===== config.mk =====
export PLATFORM = ihp-sg13g2
export DESIGN_NAME = pipe_hazard_ctrl
export DESIGN_NICKNAME = d
export VERILOG_FILES = /design/src/rtl/pipe_hazard_ctrl.sv
export SDC_FILE = /design/constraint.sdc
export NUM_CORES = 1
export LEC_CHECK = 0
export ABC_AREA = 1
export BUFFER_PORTS_ARGS = -buffer_cell sg13g2_buf_4
export CAP_MARGIN = 40
export CORE_MARGIN = 24
export CORE_UTILIZATION = 56
export DETAILED_ROUTE_END_ITERATION = 10
export HOLD_SLACK_MARGIN = 0.02
export PLACE_DENSITY = 0.8
export SKIP_CTS_REPAIR_TIMING = 1
export SYNTH_ARGS = -nofsm -noshare
export SYNTH_HDL_FRONTEND = slang
export SYNTH_SLANG_ARGS = --single-unit

===== constraint.sdc =====
create_clock -name clk -period 1.05 [get_ports clk]
set_input_delay 0.21 -clock clk [delete_from_list [all_inputs] [get_ports clk]]
set_output_delay 0.21 -clock clk [all_outputs]
set_load 0.01 [all_outputs]

===== src/rtl/pipe_hazard_ctrl.sv =====
//==============================================================================
// Module   : pipe_hazard_ctrl
// Purpose  : Pipeline hazard unit with X-stage forwarding, load-use stall,
//            branch flush and memory-wait freeze. Optional macro HZ_PERF_EN
//            adds saturating performance counters.
// Revision : 1.0 - initial release
//==============================================================================
`default_nettype none

module pipe_hazard_ctrl #(
  parameter int REG_AW    = 5,
  parameter int NUM_SRC   = 2,
  parameter int FWD_DEPTH = 2,
  parameter int SEL_W     = $clog2(FWD_DEPTH + 1)
) (
  input  logic                      clk,
  input  logic                      rst,
  input  logic                      d_valid,
  input  logic [NUM_SRC*REG_AW-1:0] d_rs,
  input  logic [NUM_SRC-1:0]        d_rs_used,
  input  logic [REG_AW-1:0]         d_rd,
  input  logic                      d_wen,
  input  logic                      d_is_load,
  input  logic                      x_br_taken,
  input  logic                      m_mem_req,
  input  logic                      m_mem_ack,
  output logic [NUM_SRC*SEL_W-1:0]  fwd_sel,
  output logic                      stall_pc,
  output logic                      stall_d,
  output logic                      freeze,
  output logic                      flush_d,
  output logic                      bubble_x
`ifdef HZ_PERF_EN
  ,
  output logic [31:0]               perf_stall_cyc,
  output logic [31:0]               perf_flush_cnt,
  output logic [31:0]               perf_lu_cnt
`endif
);

  logic                      x_valid_q;
  logic [NUM_SRC*REG_AW-1:0] x_rs_q;
  logic [NUM_SRC-1:0]        x_rs_used_q;
  logic [REG_AW-1:0]         x_rd_q;
  logic                      x_wen_q;
  logic                      x_is_load_q;

  logic [FWD_DEPTH-1:0]      sb_valid_q;
  logic [FWD_DEPTH-1:0]      sb_wen_q;
  logic [REG_AW-1:0]         sb_rd_q [FWD_DEPTH];

  logic mem_wait;
  logic br_kill;
  logic load_use;
  logic lu_hit;

  // Scan oldest to youngest so the youngest matching stage overrides.
  always_comb begin
    fwd_sel = '0;
    for (int i = 0; i < NUM_SRC; i++) begin
      for (int k = FWD_DEPTH - 1; k >= 0; k--) begin
        if (x_valid_q && x_rs_used_q[i] && sb_valid_q[k] && sb_wen_q[k] &&
            (sb_rd_q[k] != '0) && (sb_rd_q[k] == x_rs_q[i*REG_AW +: REG_AW])) begin
          fwd_sel[i*SEL_W +: SEL_W] = SEL_W'(k + 1);
        end
      end
    end
  end

  always_comb begin
    lu_hit = 1'b0;
    for (int i = 0; i < NUM_SRC; i++) begin
      if (d_rs_used[i] && (d_rs[i*REG_AW +: REG_AW] == x_rd_q)) begin
        lu_hit = 1'b1;
      end
    end
  end

  assign mem_wait = m_mem_req && !m_mem_ack && sb_valid_q[0];
  assign br_kill  = x_valid_q && x_br_taken;
  assign load_use = x_valid_q && x_is_load_q && x_wen_q && (x_rd_q != '0) &&
                    d_valid && lu_hit;

  always_comb begin
    stall_pc = 1'b0;
    stall_d  = 1'b0;
    freeze   = 1'b0;
    flush_d  = 1'b0;
    bubble_x = 1'b0;
    if (mem_wait) begin
      freeze   = 1'b1;
      stall_pc = 1'b1;
      stall_d  = 1'b1;
    end else if (br_kill) begin
      flush_d  = 1'b1;
      bubble_x = 1'b1;
    end else if (load_use) begin
      stall_pc = 1'b1;
      stall_d  = 1'b1;
      bubble_x = 1'b1;
    end
  end

  always_ff @(posedge clk or negedge rst) begin
    if (!rst) begin
      x_valid_q   <= 1'b0;
      x_rs_q      <= '0;
      x_rs_used_q <= '0;
      x_rd_q      <= '0;
      x_wen_q     <= 1'b0;
      x_is_load_q <= 1'b0;
      sb_valid_q  <= '0;
      sb_wen_q    <= '0;
      for (int k = 0; k < FWD_DEPTH; k++) begin
        sb_rd_q[k] <= '0;
      end
    end else if (!mem_wait) begin
      for (int k = 1; k < FWD_DEPTH; k++) begin
        sb_valid_q[k] <= sb_valid_q[k-1];
        sb_wen_q[k]   <= sb_wen_q[k-1];
        sb_rd_q[k]    <= sb_rd_q[k-1];
      end
      sb_valid_q[0] <= x_valid_q;
      sb_wen_q[0]   <= x_wen_q;
      sb_rd_q[0]    <= x_rd_q;
      x_valid_q     <= d_valid && !br_kill && !load_use;
      x_rs_q        <= d_rs;
      x_rs_used_q   <= d_rs_used;
      x_rd_q        <= d_rd;
      x_wen_q       <= d_wen;
      x_is_load_q   <= d_is_load;
    end
  end

`ifdef HZ_PERF_EN
  logic [31:0] perf_stall_q;
  logic [31:0] perf_flush_q;
  logic [31:0] perf_lu_q;

  always_ff @(posedge clk or negedge rst) begin
    if (!rst) begin
      perf_stall_q <= '0;
      perf_flush_q <= '0;
      perf_lu_q    <= '0;
    end else begin
      if (stall_pc && (perf_stall_q != '1)) perf_stall_q <= perf_stall_q + 32'd1;
      if (br_kill && !mem_wait && (perf_flush_q != '1)) perf_flush_q <= perf_flush_q + 32'd1;
      // A load-use bubble only lands when nothing of higher priority pre-empts it.
      if (load_use && !br_kill && !mem_wait && (perf_lu_q != '1)) perf_lu_q <= perf_lu_q + 32'd1;
    end
  end

  assign perf_stall_cyc = perf_stall_q;
  assign perf_flush_cnt = perf_flush_q;
  assign perf_lu_cnt    = perf_lu_q;
`endif

endmodule

`default_nettype wire


==> results by group, run 1 <==
STA
  • Skew final: 0.00306 ns
  • Actual slew at the worst max-slew pin: 0.227 ns
  • Pins over their fanout limit: 0
  • Setup ws final: -0.241 ns
  • Tcrit/Tclk final: 1.23
  • Fin. Hold Viols: 0
  • Max Clock Freq: 0.775 GHz
  • Worst slew margin: 0.910
  • RSZ-0062 raised after global routing: yes
  • Final Setup Violations: 7
  • Slew Limit Fails: 0
  • Min cycle time layout: 1.29 ns

Routing
  • Vias after detailed routing: 1594
  • Initial DRC count: 82
  • Drt wl/cell: 21.3 microns
  • Remaining antenna violation count after routing: 0
  • Vias per inst: 5.46
  • Final wirelength: 6220 microns
  • # DRC: 0
  • Pre-antenna DRT Iters: 6

Die
  • Initial core utilization: 0.604
  • Core Area: 0.00555 sq mm
  • Ports: 34
  • Width of the die: 125 microns
  • DIE AREA: 0.0157 sq mm
  • Die Y-Extent: 125 microns
  • Rows: 19
  • Well Taps: 0

Yosys
  • Yosys cell types: 23
  • Primary FF master, synth: dfrbpq_1
  • Yosys warns: 1
  • Post-synthesis cell count: 215
  • Mapped Nets: 240
  • Synthesized area per cell: 15.6 sq um
  • FF+latch count, synth: 34
  • Register area share after synthesis: 0.497
  • Post-Syn Area: 0.00335 sq mm

GRT
  • GRT Residual Overflow: 0
  • Global-route wire length before repair: 10100 microns
  • Gr usage total: 0.0577
  • Vias in the first global route: 1642
  • Largest net degree at the start of global routing: 9
  • Initial antenna violation count: 0

Clock network
  • H-tree Lvls: 3
  • Reg clk slew, reported paths: 0.04 ns
  • Clk sinks: 34
  • Root buffer cell: buf_4
  • CTS tree: built
  • CTS max path bufs: 2
  • Worst skew pair latency: 0.22 ns
  • TritonCTS buffer count: 9

Place
  • Placed cells: 276
  • DPL Wire Length: 5140 microns
  • RD Place Congestion: 0.492
  • Port Buffer Count: 33

Cells and area
  • Post-layout util: 0.764
  • Non-Filler Instances: 292
  • Area delta synth->final: 26.3%
  • Fillers: 247
  • Inserted Diodes: 0
  • Nets: 313
  • Share of layout cells above drive strength 1: 0.267

Worst setup path
  • Reg2reg start: x_rd_q[3]
  • Worst R2R Path Depth: 8
  • Worst path cell trace: nand2_2, nor2_2, nand2_2, nor4_2, nand4_1, nor2_1, buf_4
  • Flop-to-flop setup slack: 0.17 ns
  • CP Launch Type: flop
  • Setup crit end kind: primary output
  • Worst Setup SP: sb_valid_q[1]
  • Worst EP arrival: 1.08 ns
  • CP Buf/Inv Count: 1
  • Most common cell on crit path: nand2_2
  • Req. time, crit path: 0.84 ns
  • CP max stage delay: 0.19 ns
  • Critical path's top delay family: simple AND/OR/NAND/NOR gates
  • Reg2reg end: x_valid_q
  • Critical path's slowest cell: dfrbpq_1
  • Worst Path Max Fanout: 2
  • Kind of critical path: reg2out

Hold path
  • Hold path startpoint: d_rd[3]
  • Hold endpoint: x_rd_q[3]
  • Hold WC Path Type: in2reg
  • Worst Hold Depth: 3

Pwr
  • Comb pwr share: 0.142
  • Internal Power: 2430 uW
  • Clock network fraction of total power: 0.207
  • Sw power: 602 uW
  • Leakage: 0.111 uW
  • Pwr dens: 716 mW/mm^2
  • Sequential power share: 0.651
  • Design Power: 3040 uW
  • Switching Fraction: 0.198
  • Max VDD drop: 0.00654 V

Job
  • Max_cap viols: 0

Outcome
  • Status: complete, but fails checks
  • Failing checks: setup timing
[layout by cell type, fill, tap and decap left out]
master    instances
xor2_1            8
o21ai_1          22
nand2_2           7
nor2b_2           1
dfrbpq_1         23
nand2b_1          1
a22oi_1           6
nand4_1           4
a21oi_1           6
and2_1            1
nor3_1            4
nand3_1           7
buf_1            31
inv_1            31
nor2_1           14
inv_2             1
nand2_1          40
mux2_1            6
nor2_2            4
buf_2             5
a21oi_2           1
xnor2_1          10
buf_4            43
nor4_2            2
nor3_2            3
dfrbpq_2         11
[worst max-delay path by stage]
| stage | endpoint | cells after the start |
|---|---|---|
| after floorplan | stall_pc | 7 |
| after global placement | bubble_x | 9 |
| after detailed placement | bubble_x | 9 |
| after CTS | fwd_sel[3] | 6 |
| after global routing | fwd_sel[1] | 7 |
| final | fwd_sel[1] | 7 |
[area by class of cell]
| class | instances | area (sq um) | area share |
|---|---|---|---|
| sequential | 34 | 1690 | 0.398 |
| multi-input combinational | 147 | 1480 | 0.350 |
| timing repair buffer | 70 | 764 | 0.180 |
| inverter | 26 | 143 | 0.0338 |
| clock buffer | 9 | 131 | 0.0308 |
| clock inverter | 6 | 32.7 | 0.00771 |
[routing by layer]
layer	vias up	routed length (microns)	track usage
Metal5	-	0	0
Metal4	0	212	0
Metal3	39	2730	0.0910
Metal2	686	3280	0.146
Metal1	869	-	-
[per-stage QoR]
step / hold slack (ns) / setup slack (ns) / setup TNS (ns) / instance area, sq um
final: 0.152 / -0.241 / -1.49 / 4240
after floorplan: 0.255 / 0.0424 / 0 / 3360
after CTS: 0.144 / -0.292 / -1.83 / 4130
after detailed placement: 0.275 / -0.0774 / -0.240 / 3970
after global routing: 0.132 / -0.357 / -2.13 / 4240
after global placement: 0.264 / -0.0424 / -0.122 / 3970
[registers in the layout, indices dropped and copies added, names as in the netlist]
name	flops
x_is_load_q	1
x_rs_used_q	2
x_valid_q	1
x_rs_q	10
sb_valid_q	2
sb_wen_q	2
x_wen_q	1
sb_rd_q	10
x_rd_q	5
[power by group through the flow]
stage	Combinational, uW	Sequential [uW]	Clock (uW)
after floorplan	256	1960	0
after global placement	406	1970	0
after detailed placement	413	1970	0
after CTS	416	1960	641
after global routing	482	1990	705
final	431	1980	629
[tightest hold or removal path, stage by stage]
cell and delay (ns):
buf_4 0.06, nand2_1 0.04, o21ai_1 0.04
[logic make-up (layout without fill, tap and decap cells)]
group | count (synthesis) | count (layout) | share of synthesized area
multiplexers | 6 | 6 | 0.0325
AO/OA/AOI/OAI | 35 | 35 | 0.0978
XOR/XNOR | 18 | 18 | 0.0779
flip-flops | 34 | 34 | 0.497
buffers and inverters | 34 | 111 | 0.0871
AND/OR/NAND/NOR | 88 | 88 | 0.208
[synth_stat cells (all sizes together) (2+ instances only)]
cell	count	area (sq um)
inv	26	143
nand3	7	63.5
o21ai	22	200
nor3	7	63.5
a21oi	7	63.5
dfrbpq	34	1670
a22oi	6	65.1
xor2	8	116
nand4	4	43.5
nor4	2	21.8
xnor2	10	145
buf	8	149
mux2	6	109
nand2	47	345
nor2	18	131
No activity file was read; power rests on OpenSTA's default activity.
==> run 2: changes to the inputs <==
--- a/config.mk
+++ b/config.mk
@@ -10,8 +10,8 @@
 export CAP_MARGIN = 40
 export CORE_MARGIN = 24
-export CORE_UTILIZATION = 56
+export CORE_UTILIZATION = 30
 export DETAILED_ROUTE_END_ITERATION = 10
 export HOLD_SLACK_MARGIN = 0.02
-export PLACE_DENSITY = 0.8
+export PLACE_DENSITY = 0.47
 export SKIP_CTS_REPAIR_TIMING = 1
 export SYNTH_ARGS = -nofsm -noshare
==> constraint.sdc (replaced) <==
create_clock -name clk -period 1.05 [get_ports clk]
set_input_delay 0.21 -clock clk [delete_from_list [all_inputs] [get_ports clk]]
set_output_delay 0.21 -clock clk [all_outputs]
set_load 0.005 [all_outputs]
==> run 2 against run 1 <==
Compared with the run above: the flow still finishes with violations (setup timing); global-route usage down 1.5 points; clock skew up 0.0030 ns; utilization down 35 points; cell count up 6.5%; clock-buffer cell count unchanged; flip-flop and latch count unchanged; maximum frequency down 0.26%; register-to-register slack worse by 0.14 ns; critical path depth up 2; critical path type unchanged; largest power group unchanged.
==> results by group, run 2 (synthesis gave the netlist of run 1 again) <==
Cells and area
  • Inserted Diodes: 0 (unchanged)
  • Final Cell Area: 0.00443 sq mm (+4.5%)
  • Nets: 332 (+6.1%)
  • Post-layout util: 0.411 (-0.353)
  • Largest regs: sb_rd_q x10, x_rs_q x10, x_rd_q x5
  • Share of layout cells above drive strength 1: 0.270 (+0.00297)
  • Area delta synth->final: 32.1%
  • Non-Filler Instances: 311 (+6.5%)
  • Commonest non-fill, non-tap cells in the layout: 45 x buf_4, 45 x buf_1, 39 x nand2_1

STA
  • Pins over their fanout limit: 0 (unchanged)
  • RSZ-0062 raised after global routing: yes
  • Final setup TNS: -1.49 ns (-0.00435 ns)
  • Slew Limit Fails: 0 (unchanged)
  • Skew final: 0.00601 ns (+0.00295 ns)
  • Max Clock Freq: 0.773 GHz (-0.26%)
  • Worst slew margin: 0.906 (-0.00408)
  • Setup ws final: -0.244 ns (-0.00331 ns)
  • Tcrit/Tclk final: 1.23 (+0.00316)
  • Final Setup Violations: 7 (unchanged)
  • Fin. Hold Viols: 0 (unchanged)
  • Min cycle time layout: 1.29 ns (+0.00331 ns)
  • Actual slew at the worst max-slew pin: 0.237 ns (+0.0102 ns)

Place
  • DP Area: 0.00410 sq mm (+3.2%)
  • DPL Wire Length: 5600 microns (+9.0%)
  • Placed cells: 289 (+4.7%)
  • RD Place Congestion: 0.494 (+0.24%)
  • Port Buffer Count: 33 (unchanged)

Routing
  • Vias after detailed routing: 1602 (+0.50%)
  • Initial DRC count: 60 (-27%)
  • Metal4 Routed Length: 58 microns (-73%)
  • DRT Metal2 WL: 3760 microns (+15%)
  • Drt wl/cell: 22.6 microns (+6.0%)
  • Final wirelength: 7020 microns (+13%)
  • Pre-antenna DRT Iters: 4 (-2)
  • DR top layer: Metal4
  • Remaining antenna violation count after routing: 0 (unchanged)
  • Vias per inst: 5.15 (-5.6%)
  • # DRC: 0 (unchanged)
  • Metal3 Routed Length: 3200 microns (+17%)

GRT
  • Initial antenna violation count: 0 (unchanged)
  • Largest net degree at the start of global routing: 9 (unchanged)
  • GRT Residual Overflow: 0 (unchanged)
  • Vias in the first global route: 1757 (+7.0%)
  • Gr usage total: 0.0422 (-0.0155)
  • Global-route wire length before repair: 10900 microns (+8.1%)

Clock network
  • H-tree Lvls: 3 (unchanged)
  • Clk sinks: 34 (unchanged)
  • Root buffer cell: buf_4
  • TritonCTS buffer count: 9 (unchanged)
  • CTS tree: built
  • CTS max path bufs: 2 (unchanged)
  • Reg clk slew, reported paths: 0.04 ns (about the same)
  • Worst skew pair latency: 0.23 ns (about the same)

Worst setup path
  • Reg2reg end: x_valid_q
  • Req. time, crit path: 0.84 ns (about the same)
  • Reg2reg start: x_valid_q
  • Flop-to-flop setup slack: 0.03 ns (-0.14 ns)
  • Worst Setup SP: x_rd_q[3]
  • Worst Path Max Fanout: 4 (+2)
  • Kind of critical path: reg2out
  • Setup crit end kind: primary output
  • CP Launch Type: flop
  • Worst EP arrival: 1.08 ns (about the same)
  • Worst R2R Path Depth: 10 (+2)
  • CP Capture Point: stall_pc

Hold path
  • Hold path startpoint: d_rd[0]
  • Hold WC Path Type: in2reg

Pwr
  • Pwr dens: 700 mW/mm^2 (-2.3%)
  • Max VDD drop: 0.00540 V (-17%)
  • Leakage: 0.416 uW (+280%)

Outcome
  • Failing checks: setup timing
  • Status: complete, but fails checks

Die
  • Width of the die: 154 microns (+23%)
  • DIE AREA: 0.0236 sq mm (+50%)
  • Initial core utilization: 0.311 (-0.293)
  • Rows: 27 (+8)
  • Ports: 34 (unchanged)
  • Core Area: 0.0108 sq mm (+94%)
  • Well Taps: 0 (unchanged)
  • Die Y-Extent: 154 microns (+23%)

Job
  • Max_cap viols: 0 (unchanged)
[run 2: worst min-delay path by stage]
| stage | to | slack (ns) | cells after the start |
|---|---|---|---|
| 6_report | x_rd_q[0] | 0.15 | 3 |
| 2_1_floorplan | sb_valid_q[1] | 0.26 | 2 |
| 4_1_cts | x_rd_q[3] | 0.14 | 3 |
| 3_3_place_gp | sb_valid_q[1] | 0.27 | 2 |
| 3_5_place_dp | sb_valid_q[1] | 0.27 | 2 |
| 5_1_grt | x_rd_q[3] | 0.13 | 3 |
[run 2: metal layers]
metal,up-vias,track usage
Metal1,914,-
Metal2,680,0.0943
Metal3,8,0.0762
Metal4,0,0
Metal5,-,0
[run 2: worst max-delay path, cell delays in order (launching register included)]
cell      delay [ns]
dfrbpq_2        0.20
buf_1           0.07
nand2b_1        0.04
nand2_1         0.05
nor2_1          0.06
nand3_1         0.10
nand2_2         0.05
nand2_2         0.07
a21oi_2         0.11
buf_4           0.12
[run 2: through the flow]
step / setup WS [ns] / power [uW] / hold WS (ns)
CTS: -0.320 / 3070 / 0.137
global route: -0.354 / 3250 / 0.129
finish: -0.244 / 3100 / 0.149
floorplan: 0.0665 / 2210 / 0.255
detailed placement: -0.130 / 2410 / 0.271
global placement: -0.120 / 2410 / 0.268
[run 2: report_power, final]
part / switching (uW) / total (uW) / internal [uW]
clock network: 331 / 662 / 331
logic: 231 / 468 / 238
registers: 79.5 / 1970 / 1890
[run 2: area by class of cell]
| type | count | area, sq um |
|---|---|---|
| inverter | 26 | 143 |
| sequential | 34 | 1680 |
| fill | 706 | 6350 |
| clock inverter | 6 | 32.7 |
| clock buffer | 9 | 131 |
| multi-input combinational | 147 | 1490 |
| timing repair buffer | 89 | 951 |
==> run 3: changes to the inputs <==
==> constraint.sdc (replaced) <==
create_clock -name clk -period 1.05 [get_ports clk]
set_input_delay 0.21 -clock clk [delete_from_list [all_inputs] [get_ports clk]]
set_output_delay 0.21 -clock clk [all_outputs]
set_load 0.02 [all_outputs]
==> run 3 against run 2 <==
Compared with the run above: critical path type unchanged; the flow still finishes with violations (setup timing); cell count increased by 2.3%; largest power group unchanged; clock skew decreased by 0.0017 ns; highest routed layer unchanged; worst setup slack got worse by 0.025 ns; combinational power increased by 7.7%; sequential power about the same.
==> results by group, run 3 (synthesis gave the netlist of run 1 again) <==
Outcome
  • Status: complete, but fails checks
  • Failing checks: setup timing

Worst setup path
  • CP max stage delay: 0.20 ns (about the same)
  • Worst path cell trace: xnor2_1, nand2_2, nor4_2, nand4_1, nor2_1, buf_4
  • Worst Setup SP: sb_rd_q[0]
  • Critical path's slowest cell: dfrbpq_1
  • Worst Path Max Fanout: 2 (-2)
  • Req. time, crit path: 0.84 ns (about the same)
  • Reg2reg start: sb_valid_q[0]
  • Worst EP arrival: 1.11 ns (+0.03 ns)
  • Setup crit end kind: primary output
  • CP Buf/Inv Count: 1 (-1)
  • Kind of critical path: reg2out
  • CP Launch Type: flop
  • Critical path's top delay family: simple AND/OR/NAND/NOR gates

Routing
  • DRT Metal2 WL: 3680 microns (-2.2%)
  • Metal3 Routed Length: 3350 microns (+4.7%)
  • # DRC: 0 (unchanged)
  • Metal4 Routed Length: 83 microns (+43%)
  • Drt wl/cell: 22.4 microns (-0.93%)
  • Vias after detailed routing: 1686 (+5.2%)
  • Vias per inst: 5.30 (+2.9%)
  • Pre-antenna DRT Iters: 4 (unchanged)
  • Initial DRC count: 48 (-20%)
  • Remaining antenna violation count after routing: 0 (unchanged)
  • Final wirelength: 7110 microns (+1.3%)

STA
  • Skew final: 0.00436 ns (-0.00166 ns)
  • Setup ws final: -0.270 ns (-0.0253 ns)
  • Slew Limit Fails: 0 (unchanged)
  • Worst slew margin: 0.909 (+0.00308)
  • RSZ-0062 raised after global routing: yes
  • Final Setup Violations: 8 (+1)
  • Min cycle time layout: 1.32 ns (+0.0253 ns)
  • Actual slew at the worst max-slew pin: 0.229 ns (-0.00773 ns)
  • Max Clock Freq: 0.758 GHz (-1.9%)
  • Final setup TNS: -1.62 ns (-0.130 ns)
  • Fin. Hold Viols: 0 (unchanged)
  • Tcrit/Tclk final: 1.26 (+0.0241)
  • Pins over their fanout limit: 0 (unchanged)

Place
  • Placed cells: 298 (+3.1%)
  • RD Place Congestion: 0.487 (-1.3%)
  • Port Buffer Count: 33 (unchanged)
  • DP Area: 0.00417 sq mm (+1.8%)
  • DPL Wire Length: 5770 microns (+3.0%)
  • Dpl ws: -0.109 ns (+0.0216 ns)

Hold path
  • Hold path startpoint: d_rd[2]
  • Hold WC Path Type: in2reg

Cells and area
  • Nets: 339 (+2.1%)
  • Share of layout cells above drive strength 1: 0.277 (+0.00663)
  • Commonest non-fill, non-tap cells in the layout: 51 x buf_1, 40 x buf_4, 37 x nand2_1
  • Inserted Diodes: 0 (unchanged)
  • Non-Filler Instances: 318 (+2.3%)
  • Largest regs: sb_rd_q x10, x_rs_q x10, x_rd_q x5
  • Commonest non-fill, non-tap cell in the layout: buf_1
  • Final Cell Area: 0.00452 sq mm (+2.0%)
  • Area delta synth->final: 34.7%
  • Fillers: 707 (+0.14%)

Die
  • Ports: 34 (unchanged)
  • Core Area: 0.0108 sq mm (unchanged)
  • DIE AREA: 0.0236 sq mm (unchanged)
  • Rows: 27 (unchanged)
  • Width of the die: 154 microns (unchanged)
  • Well Taps: 0 (unchanged)
  • Initial core utilization: 0.311 (unchanged)
  • Die Y-Extent: 154 microns (unchanged)

Clock network
  • TritonCTS buffer count: 9 (unchanged)
  • Clk sinks: 34 (unchanged)
  • H-tree Lvls: 3 (unchanged)
  • Root buffer cell: buf_4
  • Worst skew pair latency: 0.23 ns (about the same)
  • CTS max path bufs: 2 (unchanged)
  • Reg clk slew, reported paths: 0.04 ns (about the same)
  • CTS tree: built

GRT
  • Largest net degree at the start of global routing: 9 (unchanged)
  • Initial antenna violation count: 0 (unchanged)
  • Vias in the first global route: 1789 (+1.8%)
  • Global-route wire length before repair: 10900 microns (+0.60%)
  • GRT Residual Overflow: 0 (unchanged)
  • Gr usage total: 0.0427 (+0.000461)

Job
  • Max_cap viols: 0 (unchanged)

Pwr
  • Pwr dens: 691 mW/mm^2 (-1.2%)
  • Leakage: 0.413 uW (-0.76%)
  • Max VDD drop: 0.00727 V (+34%)
-- run 3: metal layers --
layer,up-vias,global-route usage,part of all wire
Metal1,929,-,-
Metal2,746,0.0998,0.52
Metal3,11,0.0735,0.47
Metal4,0,0,0.012
Metal5,-,0,0
-- run 3: layout make-up --
cell class                      count  area [sq um]  share of cell area
Timing Repair Buffer               96          1030               0.229
Multi-Input combinational cell    147          1490               0.330
Inverter                           26           149              0.0329
Sequential cell                    34          1680               0.373
Clock inverter                      6          32.7             0.00723
Clock buffer                        9           131              0.0289
-- run 3: power by group --
part / total (uW) / switching [uW] / internal, uW
logic: 504 / 247 / 256
registers: 1970 / 79.7 / 1890
clock network: 650 / 319 / 330
-- run 3: per-stage QoR --
step / hold WS [ns] / utilization / power (uW)
floorplan: 0.255 / - / 2220
global placement: 0.311 / 0.387 / 2440
detailed placement: 0.304 / 0.387 / 2440
CTS: 0.130 / 0.402 / 3100
global route: 0.122 / 0.419 / 3280
finish: 0.144 / 0.419 / 3120
-- run 3: final timing paths --
| check | endpoint | slack [ns] | depth (start not counted) |
|---|---|---|---|
| setup / recovery | fwd_sel[1] | -0.27 | 6 |
| min in group asynchronous | sb_valid_q[1] | 0.19 | 1 |
| max in group asynchronous | x_rs_q[7] | 0.56 | 2 |
| hold reg to reg | sb_wen_q[0] | 0.31 | 2 |
| setup reg to reg | x_rs_q[2] | 0.14 | 6 |
| hold / removal | x_rd_q[2] | 0.14 | 3 |
-- run 3: tightest hold or removal path: cells and delay by family --
family / cells / cell delay, ns
buffers and inverters: 1 / 0.06
AND/OR/NAND/NOR: 1 / 0.03
AO/OA/AOI/OAI: 1 / 0.04
